## src/rtl/lau_lin2log.sv

```systemverilog
// rtl/lau_lin2log.sv - linear two's-complement to LNS (sign, Q6.10 log2) operand converter
module lau_lin2log #(
    parameter int               DATA_W    = 16,
    parameter int               FRAC_BITS = 10,
    parameter int               LOG_W     = 16,
    parameter logic [LOG_W-1:0] ZERO_CODE = 16'hFF1C
) (
    input  logic              clk,
    input  logic              rst_n,
    input  logic              in_valid,
    output logic              in_ready,
    input  logic [DATA_W-1:0] in_x,
    output logic              out_valid,
    input  logic              out_ready,
    output logic              out_s,
    output logic [LOG_W-1:0]  out_l
);

    localparam int CNT_W = $clog2(FRAC_BITS + 1);

    typedef enum logic [1:0] {
        S_IDLE,
        S_NORM,
        S_ITER,
        S_DONE
    } state_t;

    state_t               r_state;
    logic                 r_sign;
    logic [DATA_W-1:0]    r_mag;
    logic [5:0]           r_exp;
    logic [15:0]          r_m;
    logic [FRAC_BITS-1:0] r_frac;
    logic [CNT_W-1:0]     r_cnt;
    logic                 r_in_ready;
    logic                 r_out_valid;
    logic                 r_out_s;
    logic [LOG_W-1:0]     r_out_l;

    logic [DATA_W-1:0]    w_abs;
    logic [5:0]           w_lead;
    logic [5:0]           w_shift;
    logic [DATA_W-1:0]    w_norm;
    logic [DATA_W+15:0]   w_norm_ext;
    logic [15:0]          w_m0;
    logic [31:0]          w_sq;
    logic                 w_bit;
    logic [15:0]          w_m_next;
    logic [FRAC_BITS-1:0] w_frac_next;
    logic                 w_unused;

    // Magnitude of the operand; the most negative value wraps to 2^(DATA_W-1), which is exact as unsigned
    assign w_abs = in_x[DATA_W-1] ? (~in_x + DATA_W'(1)) : in_x;

    // Leading-one position of the captured magnitude (highest set bit wins)
    always_comb begin
        w_lead = '0;
        for (int i = 0; i < DATA_W; i++) begin
            if (r_mag[i]) begin
                w_lead = 6'(i);
            end
        end
    end

    // Left-justify the magnitude, then take the top 16 bits as the Q1.15 mantissa in [1,2)
    assign w_shift    = 6'(DATA_W - 1) - w_lead;
    assign w_norm     = r_mag << w_shift;
    assign w_norm_ext = {w_norm, 16'b0};
    assign w_m0       = w_norm_ext[DATA_W+15 -: 16];

    // Squaring step: a square >= 2 yields a 1 fraction bit and is renormalised by halving
    assign w_sq        = 32'(r_m) * 32'(r_m);
    assign w_bit       = w_sq[31];
    assign w_m_next    = w_bit ? w_sq[31:16] : w_sq[30:15];
    assign w_frac_next = {r_frac[FRAC_BITS-2:0], w_bit};

    // Truncated low product bits and zero padding below the mantissa are intentionally dropped
    assign w_unused = ^{w_sq[14:0], w_norm_ext[15:0]};

    // Conversion FSM with registered handshake and result outputs
    always_ff @(posedge clk or negedge rst_n) begin
        if (!rst_n) begin
            r_state     <= S_IDLE;
            r_sign      <= 1'b0;
            r_mag       <= '0;
            r_exp       <= '0;
            r_m         <= '0;
            r_frac      <= '0;
            r_cnt       <= '0;
            r_in_ready  <= 1'b1;
            r_out_valid <= 1'b0;
            r_out_s     <= 1'b0;
            r_out_l     <= ZERO_CODE;
        end else begin
            unique case (r_state)
                S_IDLE: begin
                    if (in_valid && r_in_ready) begin
                        r_sign     <= in_x[DATA_W-1];
                        r_mag      <= w_abs;
                        r_in_ready <= 1'b0;
                        if (in_x == '0) begin
                            r_out_s     <= 1'b0;
                            r_out_l     <= ZERO_CODE;
                            r_out_valid <= 1'b1;
                            r_state     <= S_DONE;
                        end else begin
                            r_state <= S_NORM;
                        end
                    end
                end
                S_NORM: begin
                    r_exp   <= w_lead;
                    r_m     <= w_m0;
                    r_frac  <= '0;
                    r_cnt   <= '0;
                    r_state <= S_ITER;
                end
                S_ITER: begin
                    r_m    <= w_m_next;
                    r_frac <= w_frac_next;
                    r_cnt  <= r_cnt + CNT_W'(1);
                    if (r_cnt == CNT_W'(FRAC_BITS - 1)) begin
                        r_out_s     <= r_sign;
                        r_out_l     <= LOG_W'({r_exp, w_frac_next});
                        r_out_valid <= 1'b1;
                        r_state     <= S_DONE;
                    end
                end
                S_DONE: begin
                    if (out_ready) begin
                        r_out_valid <= 1'b0;
                        r_in_ready  <= 1'b1;
                        r_state     <= S_IDLE;
                    end
                end
                default: begin
                    r_state     <= S_IDLE;
                    r_in_ready  <= 1'b1;
                    r_out_valid <= 1'b0;
                end
            endcase
        end
    end

    assign in_ready  = r_in_ready;
    assign out_valid = r_out_valid;
    assign out_s     = r_out_s;
    assign out_l     = r_out_l;

endmodule

```

## config.mk

```make
export PLATFORM = ihp-sg13g2
export DESIGN_NAME = lau_lin2log
export DESIGN_NICKNAME = d
export VERILOG_FILES = /design/src/rtl/lau_lin2log.sv
export SDC_FILE = /design/constraint.sdc
export NUM_CORES = 1
export LEC_CHECK = 0
export CAP_MARGIN = 20
export CORE_MARGIN = 22
export CORE_UTILIZATION = 35
export DETAILED_ROUTE_END_ITERATION = 8
export DONT_BUFFER_PORTS = 1
export GPL_TIMING_DRIVEN = 0
export SETUP_SLACK_MARGIN = 0.1
export SYNTH_ARGS = -nofsm -noshare
export SYNTH_HDL_FRONTEND = slang
export SYNTH_SLANG_ARGS = --single-unit
```

## constraint.sdc

```tcl
create_clock -name clk -period 3.2 [get_ports clk]
set_input_delay 0.32 -clock clk [delete_from_list [all_inputs] [get_ports clk]]
set_output_delay 0.32 -clock clk [all_outputs]
set_load 0.01 [all_outputs]
```

==> qor.yml, run 1 <==
clk_latency_ps: 220
antenna_cells: 0
detail_route.vias_per_cell: 6.59
setup_viol: 17
finalHoldViolations: 0
synth_top_cells_by_count: "321 x sg13g2_nand2_1, 270 x sg13g2_o21ai_1, 223 x sg13g2_xnor2_1"
grt_max_degree: 71
kind_of_cell_adding_the_most_delay_to_the_critical_path: "compound AO/OA/AOI/OAI gates"
synthCells: 2417
grt_antenna_before_repair: 0
areaGrowthSynthToFinish_pct: 27.8
min_period_ps: 4130
place.detailed.instances: 2540
global_route.usage.total_pct: 9.47
ff_latch_area_um2: 3440
post-synth-top-count-cell: "sg13g2_nand2_1"
worst-setup-path-type: "flip-flop to flip-flop"
metal4_wirelength_um: 9310
ys_ff_latch: 70
synth_cell_type_count: 39
ctsHtreeMaxLevel: 4
period_utilisation_layout_pct: 129
postSynthAreaPerCell_um2: 11.4
synth_seq_area_share_pct: 12.5
fp.dieH_um: 324
critPathMaxStageDelay_ps: 240
design_area_um2: 35100
tritoncts_num_sinks: 70
yosys_warnings: 1
detail_route.iter0.violations: 1739
setup_slack_ps: -927
vias_in_the_first_global_route: 17900
holdWs_ps: 204
final.setup_skew_ps: 12.0
mappedNetlistNets: 2437
rsz0062_at_grt: "yes"
synth_flop_cell: "sg13g2_dfrbpq_1"
chipWidth_um: 324
worst_setup_path_start_kind: "flip-flop"
grt_remaining_overflow: 0
design.die.area_um2: 105000
worst_r2r_startpoint: "r_m[1]"
max_fanout_violation_count: 1
worst_ep_required_time_ps: 3280
yosysTopAreaCell: "sg13g2_dfrbpq_1"
std_cell_rows: 73
routedLengthmetal2_um: 38700
core_region_area_um2: 77200
multi_input_area_um2: 21100
remaining_drc_errors: 0
detailed_route_via_count: 19500
slowest_stage: "sg13g2_a221oi_1"
finalNonFillerCells: 2957
violations_in_the_final_reports: "fanout limit, setup timing"
cap_violations: 0
routed_wire_length_on_metal3_um: 33800
detailed_place_hpwl_um: 60000
drt-total-wl_um: 82000
worstSetupStartpoint: "r_m[1]"
global_route_wire_length_before_repair_um: 121000
route.detailed.wl_per_inst_um: 27.7
final-max-slew-violation-count: 0
clock_tree.root_cell: "sg13g2_buf_16"
route.antenna.remaining_nets: 0
timing.critical_path.buf_inv: 10
worst_slew_margin_rel_pct: 86.0
cts_made_buffers: 17
clock_tree_from_tritoncts: "done"
number_of_fill_cells: 4744
drtPass1Iterations: 5
outcome: "finished, violations left"
synth.cell_area_um2: 27500
layout.core_utilization_pct: 45.5
timing.critical_path.to_type: "flip-flop"
floorplan.tapcells: 0
place_congestion: 0.551
critical_path_arrival_ps: 4210
post_route_cells_drive_above_1_share_pct: 16.4
crit_path_max_fo: 8
numPortBuffers: 0
finish.net_count: 2969
clock_path_buffers: 2
clk_pin_slew_ps: 20
cts-hold-fix-buffers: 0
io-pin-count: 39
worst_slew_pin_slew_ps: 351
initial_utilization_pct: 35.6
synth_top_cell_area_share_pct: 12.5
synth.area.top_cells: "sg13g2_dfrbpq_1 12%, sg13g2_xnor2_1 12%, sg13g2_o21ai_1 8.9%"
placement.cell_area_um2: 28600
maximum_clock_rate_ghz: 0.242
holdCritPathClass: "input port to asynchronous set/reset pin"
[worst register-to-register path, delay by kind of cell (launching register included)]
family / cells / stage delay [ps]
multiplexers: 2 / 270
AND/OR/NAND/NOR: 3 / 330
buffers and inverters: 10 / 1260
flip-flops: 1 / 210
AO/OA/AOI/OAI: 13 / 1780
XOR/XNOR: 1 / 160
[logic make-up (layout without fill, tap and decap cells)]
family	count (synthesis)	after routing	synth area share, %
DFF	70	70	12.5
and+or+nand+nor	999	999	31.6
muxes	68	68	4.56
xor gates and xnor gates	322	322	17.0
buffers and inverters	354	894	12.4
AOI/OAI and AO/OA	604	604	21.9
[worst paths after layout]
check                        endpoint  slack, ps  cells past startpoint
min in group clk           r_state[0]        230                      2
hold reg to reg             out_l[12]        290                      1
hold / removal               out_l[9]        200                      0
setup reg to reg               r_m[4]       -930                     29
max in group asynchronous      r_m[3]       2940                      0
setup / recovery               r_m[4]       -930                     29
[flip-flops by register name, summed over array words and instances (netlist names)]
| register | count |
|---|---|
| r_state | 2 |
| in_ready | 1 |
| r_m | 16 |
| out_l | 15 |
| out_valid | 1 |
| r_frac | 9 |
| r_mag | 16 |
| out_s | 1 |
| r_exp | 4 |
| r_cnt | 4 |
| r_sign | 1 |
[timing repair]
action,in CTS,in global routing
resized for setup,357,76
pin swaps,235,167
setup buffers,295,95
setup endpoints to repair,17,17
[cell type report]
type | count | share of cell area (%)
clock inverters | 10 | 0.155
plain buffers | 280 | 10.6
multi-input cells | 1993 | 60.2
repair buffers | 513 | 15.8
flip-flops and latches | 70 | 9.80
inverters | 74 | 1.22
clock buffers | 17 | 2.20
[through the flow]
step           setup WS, ps  TNS [ps]
3_3_place_gp           -905    -13990
3_5_place_dp          -2350    -37910
5_1_grt               -1150    -18090
4_1_cts                -735    -11510
6_report               -927    -14370
2_1_floorplan          -106      -889
[metal layers]
metal	up-vias	share of wire, %	track usage [%]
Metal1	9283	-	-
Metal2	8926	47	23.1
Metal3	1246	41	14.3
Metal4	41	11	1.56
Metal5	-	0.28	0
[cell usage in the layout, fill, tap and decap left out, types with 4 or more instances in the layout]
cell type / instances
sg13g2_o21ai_1: 270
sg13g2_buf_16: 53
sg13g2_nor2_2: 21
sg13g2_or3_1: 16
sg13g2_dfrbpq_1: 64
sg13g2_buf_8: 98
sg13g2_xor2_1: 99
sg13g2_and3_1: 27
sg13g2_nor4_1: 14
sg13g2_nand4_1: 37
sg13g2_or2_1: 45
sg13g2_nor4_2: 13
sg13g2_nor2_1: 152
sg13g2_buf_4: 38
sg13g2_and2_1: 74
sg13g2_a21oi_1: 148
sg13g2_nor3_1: 40
sg13g2_inv_1: 77
sg13g2_a22oi_1: 63
sg13g2_nor2b_1: 43
sg13g2_a21o_1: 52
sg13g2_nand3_1: 78
sg13g2_a221oi_1: 38
sg13g2_buf_2: 150
sg13g2_dfrbpq_2: 6
sg13g2_nor3_2: 12
sg13g2_a21oi_2: 33
sg13g2_buf_1: 471
sg13g2_nand2_2: 44
sg13g2_xnor2_1: 223
sg13g2_inv_2: 5
sg13g2_nor2b_2: 4
sg13g2_and4_1: 10
sg13g2_mux2_1: 66
sg13g2_nand3b_1: 17
sg13g2_nand2_1: 292
sg13g2_nand2b_1: 51
Power of run 1 is left out: the tool's default activity adds up to more than one toggle a clock period on the data nets, which glitch-free logic cannot reach.
==> run 2, diff against run 1 <==
--- a/config.mk
+++ b/config.mk
@@ -7,10 +7,11 @@
 export LEC_CHECK = 0
 export CAP_MARGIN = 20
 export CORE_MARGIN = 22
-export CORE_UTILIZATION = 35
+export CORE_UTILIZATION = 60
 export DETAILED_ROUTE_END_ITERATION = 8
 export DONT_BUFFER_PORTS = 1
 export GPL_TIMING_DRIVEN = 0
+export PLACE_DENSITY = 0.78
 export SETUP_SLACK_MARGIN = 0.1
 export SYNTH_ARGS = -nofsm -noshare
 export SYNTH_HDL_FRONTEND = slang
==> run 2 against run 1 <==
Effect of this change: maximum frequency fell by 11%; worst setup slack got worse by 530 ps; clock-buffer cell count did not move; the flow still finishes with violations (fanout limit, setup timing); global-route usage rose by 5.9 points; via count rose by 4.4%; die area fell by 37%; register-to-register slack got worse by 530 ps; highest routed layer unchanged; sequential share of layout area rose by 0.24 points.
==> qor.yml, run 2 (same netlist as run 1, synthesis figures left out) <==
outcome: "finished, violations left"
violations_in_the_final_reports: "fanout limit, setup timing"
worst_slew_margin_rel_pct: 86.5
critical_path_arrival_ps: 4810
grt_max_degree: 71
post_route_cells_drive_above_1_share_pct: 14.9
cts-hold-fix-buffers: 0
design_area_um2: 34300
detail_route.vias_per_cell: 7.09
finish.net_count: 2885
period_utilisation_layout_pct: 146
finalHoldViolations: 0
core_region_area_um2: 45200
crit_path_max_fo: 8
initial_utilization_pct: 60.8
grt_antenna_before_repair: 0
holdCritPathClass: "input port to asynchronous set/reset pin"
worstSetupStartpoint: "r_m[15]"
worst-setup-path-type: "flip-flop to flip-flop"
fp.dieH_um: 258
clock_tree.root_cell: "sg13g2_buf_8"
final.setup_skew_ps: 4.24
route.antenna.remaining_nets: 0
critPathMaxStageDelay_ps: 260
numPortBuffers: 0
worst_slew_pin_slew_ps: 337
min_period_ps: 4660
vias_in_the_first_global_route: 17800
chipWidth_um: 258
timing.critical_path.buf_inv: 23
clk_latency_ps: 300
worst_setup_path_start_kind: "flip-flop"
final-max-slew-violation-count: 0
drtPass1Iterations: 5
cts_made_buffers: 17
maximum_clock_rate_ghz: 0.215
setup_viol: 17
reg2reg_depth: 41
setup_slack_ps: -1460
clk_pin_slew_ps: 30
number_of_fill_cells: 1917
worstSetupEndpoint: "r_m[11]"
floorplan.tapcells: 0
timing.critical_path.to_type: "flip-flop"
areaGrowthSynthToFinish_pct: 24.9
clock_tree_from_tritoncts: "done"
tritoncts_num_sinks: 70
global_route.usage.total_pct: 15.3
detail_route.iter0.violations: 2222
global_route_wire_length_before_repair_um: 120000
rsz0062_at_grt: "yes"
placement.cell_area_um2: 28600
finalNonFillerCells: 2873
worst_ep_required_time_ps: 3340
setup.reg_to_reg.worst_slack_ps: -1460
route.detailed.wl_per_inst_um: 29.1
grt_remaining_overflow: 0
clock_path_buffers: 2
layout.cells.most_common: "sg13g2_buf_1"
io-pin-count: 39
std_cell_rows: 56
detailed_route_via_count: 20400
cap_violations: 0
place.detailed.instances: 2540
slowest_stage: "sg13g2_a221oi_1"
crit_cells: 41
layout.cells.most_common_list: "431 x sg13g2_buf_1, 301 x sg13g2_nand2_1, 270 x sg13g2_o21ai_1, 223 x sg13g2_xnor2_1, 153 x sg13g2_nor2_1"
path_common_cell: "sg13g2_buf_1"
place_congestion: 0.563
ctsHtreeMaxLevel: 4
kind_of_cell_adding_the_most_delay_to_the_critical_path: "buffers and inverters"
design.die.area_um2: 66600
detailedPlace.worstSlack_ps: -2350
holdWs_ps: 125
worst_r2r_startpoint: "r_m[15]"
antenna_cells: 0
detailed_place_hpwl_um: 56700
regToRegEndpoint: "r_m[11]"
max_fanout_violation_count: 1
drt-total-wl_um: 83700
remaining_drc_errors: 0
run 2: cell types whose count changed in the layout (fill, tap and decap cells not counted), moves of 4 or more:
cell	delta
sg13g2_buf_1	-40
sg13g2_buf_16	+7
sg13g2_buf_2	-28
sg13g2_buf_4	-4
sg13g2_buf_8	-19
sg13g2_nand2_1	+9
sg13g2_nand2_2	-9
run 2: metrics by stage:
| step | utilization (%) | setup TNS, ps |
|---|---|---|
| 2_1_floorplan | - | -889 |
| 5_1_grt | 75.9 | -22640 |
| 3_3_place_gp | 61.3 | -13220 |
| 4_1_cts | 73.9 | -11860 |
| 3_5_place_dp | 63.3 | -37220 |
| 6_report | 75.9 | -20350 |
run 2: repair_timing:
| action | in CTS | in global routing |
|---|---|---|
| hold endpoints to repair | 0 | 0 |
| setup endpoints to repair | 17 | 17 |
| gates cloned | 0 | 0 |
| pin swaps | 173 | 75 |
| setup buffers | 230 | 76 |
| resized for setup | 332 | 47 |
run 2: layout make-up:
| cell class | instances | area (um2) | share of cell area (%) |
|---|---|---|---|
| plain buffers | 280 | 3700 | 10.8 |
| clock buffers | 17 | 749 | 2.18 |
| clock inverters | 10 | 54.4 | 0.159 |
| inverters | 74 | 425 | 1.24 |
| multi-input cells | 1993 | 21100 | 61.4 |
| flip-flops and latches | 70 | 3440 | 10.0 |
| repair buffers | 429 | 4860 | 14.2 |
run 2: how the worst min path moves through the flow:
stage / endpoint / cells after the start
after floorplan: out_l[11] / 1
after global placement: out_l[12] / 1
after detailed placement: out_l[13] / 1
after CTS: r_frac[5] / 0
after global routing: out_l[4] / 0
final: r_frac[3] / 0
run 2: per-layer routing:
metal | wire (um) | GRT usage (%) | vias to the layer above
Metal3 | 30900 | 20.9 | 1978
Metal4 | 15600 | 4.17 | 158
Metal2 | 36100 | 38.7 | 9106
Metal1 | - | - | 9117
Metal5 | 1060 | 0.0680 | -
Power of run 2 is left out for the same reason.
==> run 3, diff against run 2 <==
--- a/config.mk
+++ b/config.mk
@@ -7,11 +7,10 @@
 export LEC_CHECK = 0
 export CAP_MARGIN = 20
 export CORE_MARGIN = 22
-export CORE_UTILIZATION = 60
+export CORE_UTILIZATION = 36
 export DETAILED_ROUTE_END_ITERATION = 8
 export DONT_BUFFER_PORTS = 1
 export GPL_TIMING_DRIVEN = 0
-export PLACE_DENSITY = 0.78
 export SETUP_SLACK_MARGIN = 0.1
 export SYNTH_ARGS = -nofsm -noshare
 export SYNTH_HDL_FRONTEND = slang
==> run 3 against run 2 <==
Effect of this change: the flow still finishes with violations (fanout limit, setup timing); register-to-register slack better by 410 ps; global-route usage shrank 5.7 points; hold slack better by 2.7 ps; die area rose by 54%; final area up 1.4%; first-iteration DRC count shrank 34%; worst setup slack better by 410 ps; utilization fell by 30 points.
==> qor.yml, run 3 (same netlist as run 1, synthesis figures left out) <==
clk_pin_slew_ps: 30
routed_wire_length_on_metal3_um: 33400
violations_in_the_final_reports: "fanout limit, setup timing"
global_route_wire_length_before_repair_um: 120000
clock_path_buffers: 2
layout.cells.most_common: "sg13g2_buf_1"
numPortBuffers: 0
detailed_route_via_count: 19100
holdWs_ps: 128
worst_slew_margin_rel_pct: 85.9
antenna_cells: 0
finish.net_count: 2929
finalHoldViolations: 0
holdCritPathClass: "input port to asynchronous set/reset pin"
fp.dieH_um: 320
design.die.area_um2: 103000
slowest_stage: "sg13g2_dfrbpq_2"
ff_latch_area_um2: 3440
drt-total-wl_um: 80300
cap_violations: 0
std_cell_rows: 72
multi_input_area_um2: 21100
floorplan.tapcells: 0
min_period_ps: 4250
ctsHtreeMaxLevel: 4
chipWidth_um: 320
worst_ep_required_time_ps: 3350
outcome: "finished, violations left"
worst-setup-path-type: "flip-flop to flip-flop"
global_route.usage.total_pct: 9.66
grt_max_degree: 71
core_region_area_um2: 75100
route.detailed.wl_per_inst_um: 27.5
path_common_cell: "sg13g2_buf_8"
detailed_place_hpwl_um: 59800
layout.cells.most_common_list: "451 x sg13g2_buf_1, 300 x sg13g2_nand2_1, 270 x sg13g2_o21ai_1, 223 x sg13g2_xnor2_1, 153 x sg13g2_nor2_1"
route.antenna.remaining_nets: 0
detail_route.vias_per_cell: 6.54
period_utilisation_layout_pct: 133
detail_route.iter0.violations: 1471
grt_antenna_before_repair: 0
remaining_drc_errors: 0
worst_r2r_startpoint: "r_m[8]"
worstSetupStartpoint: "r_m[8]"
io-pin-count: 39
routedLengthmetal2_um: 38200
worst_slew_pin_slew_ps: 354
clock_tree.root_cell: "sg13g2_buf_8"
timing.critical_path.to_type: "flip-flop"
maximum_clock_rate_ghz: 0.235
max_fanout_violation_count: 1
worst_setup_path_start_kind: "flip-flop"
setup.reg_to_reg.worst_slack_ps: -1050
clk_latency_ps: 290
clock_tree_from_tritoncts: "done"
grt_remaining_overflow: 0
crit_path_max_fo: 8
rsz0062_at_grt: "yes"
number_of_fill_cells: 4532
cts_made_buffers: 17
areaGrowthSynthToFinish_pct: 26.6
initial_utilization_pct: 36.6
setup_slack_ps: -1050
final-max-slew-violation-count: 0
post_route_cells_drive_above_1_share_pct: 15.5
setup_viol: 17
metal4_wirelength_um: 8420
critPathMaxStageDelay_ps: 210
final.setup_skew_ps: 4.32
vias_in_the_first_global_route: 17900
drtPass1Iterations: 5
place_congestion: 0.528
tritoncts_num_sinks: 70
critical_path_arrival_ps: 4400
run 3: changes by cell type in the layout (fill, tap and decap cells not counted), sizes merged:
cell,previous run,this run
buf,726,770
run 3: what timing repair did:
| action | in CTS | in global routing |
|---|---|---|
| hold buffers | 0 | 0 |
| pin swaps | 207 | 109 |
| hold endpoints to repair | 0 | 0 |
| resized for setup | 353 | 62 |
| endpoints found under the setup margin | 17 | 17 |
| setup buffers | 277 | 73 |
run 3: per-stage QoR:
stage / std cells / TNS (ps) / area [um2] / utilization [%] / setup slack [ps]
floorplan: 2417 / -889 / 27700 / - / -106
global placement: 2417 / -13910 / 27700 / 36.9 / -909
detailed placement: 2540 / -37640 / 28600 / 38.1 / -2440
CTS: 2844 / -11620 / 33900 / 45.1 / -745
global route: 2917 / -20240 / 34800 / 46.3 / -1310
finish: 2917 / -15650 / 34800 / 46.3 / -1050
run 3: cell type report:
| class | count | share of cell area [%] |
|---|---|---|
| multi-input cells | 1993 | 60.6 |
| repair buffers | 473 | 15.0 |
| plain buffers | 280 | 10.9 |
| flip-flops and latches | 70 | 9.89 |
| clock buffers | 17 | 2.15 |
| inverters | 74 | 1.23 |
| clock inverters | 10 | 0.156 |
run 3: per-layer routing:
| layer | part of all wire, % | GRT usage (%) |
|---|---|---|
| Metal3 | 42 | 14.7 |
| Metal5 | 0.33 | 0.0565 |
| Metal2 | 48 | 23.5 |
| Metal4 | 10 | 1.40 |
run 3: final timing paths:
check	endpoint	depth (start not counted)
max reg2reg	r_m[14]	35
min in group clk	r_mag[0]	1
min	out_valid	0
max in group asynchronous	r_m[0]	0
max	r_m[14]	35
min reg2reg	out_l[9]	2
run 3: worst max-delay path: cells and delay by family, from the launching register on:
| kind | cells | cell delay [ps] |
|---|---|---|
| DFF | 1 | 210 |
| and+or+nand+nor | 7 | 850 |
| buffers and inverters | 16 | 1440 |
| AOI/OAI and AO/OA | 6 | 740 |
| muxes | 1 | 160 |
| xor gates and xnor gates | 5 | 710 |
Power of run 3 is left out for the same reason.
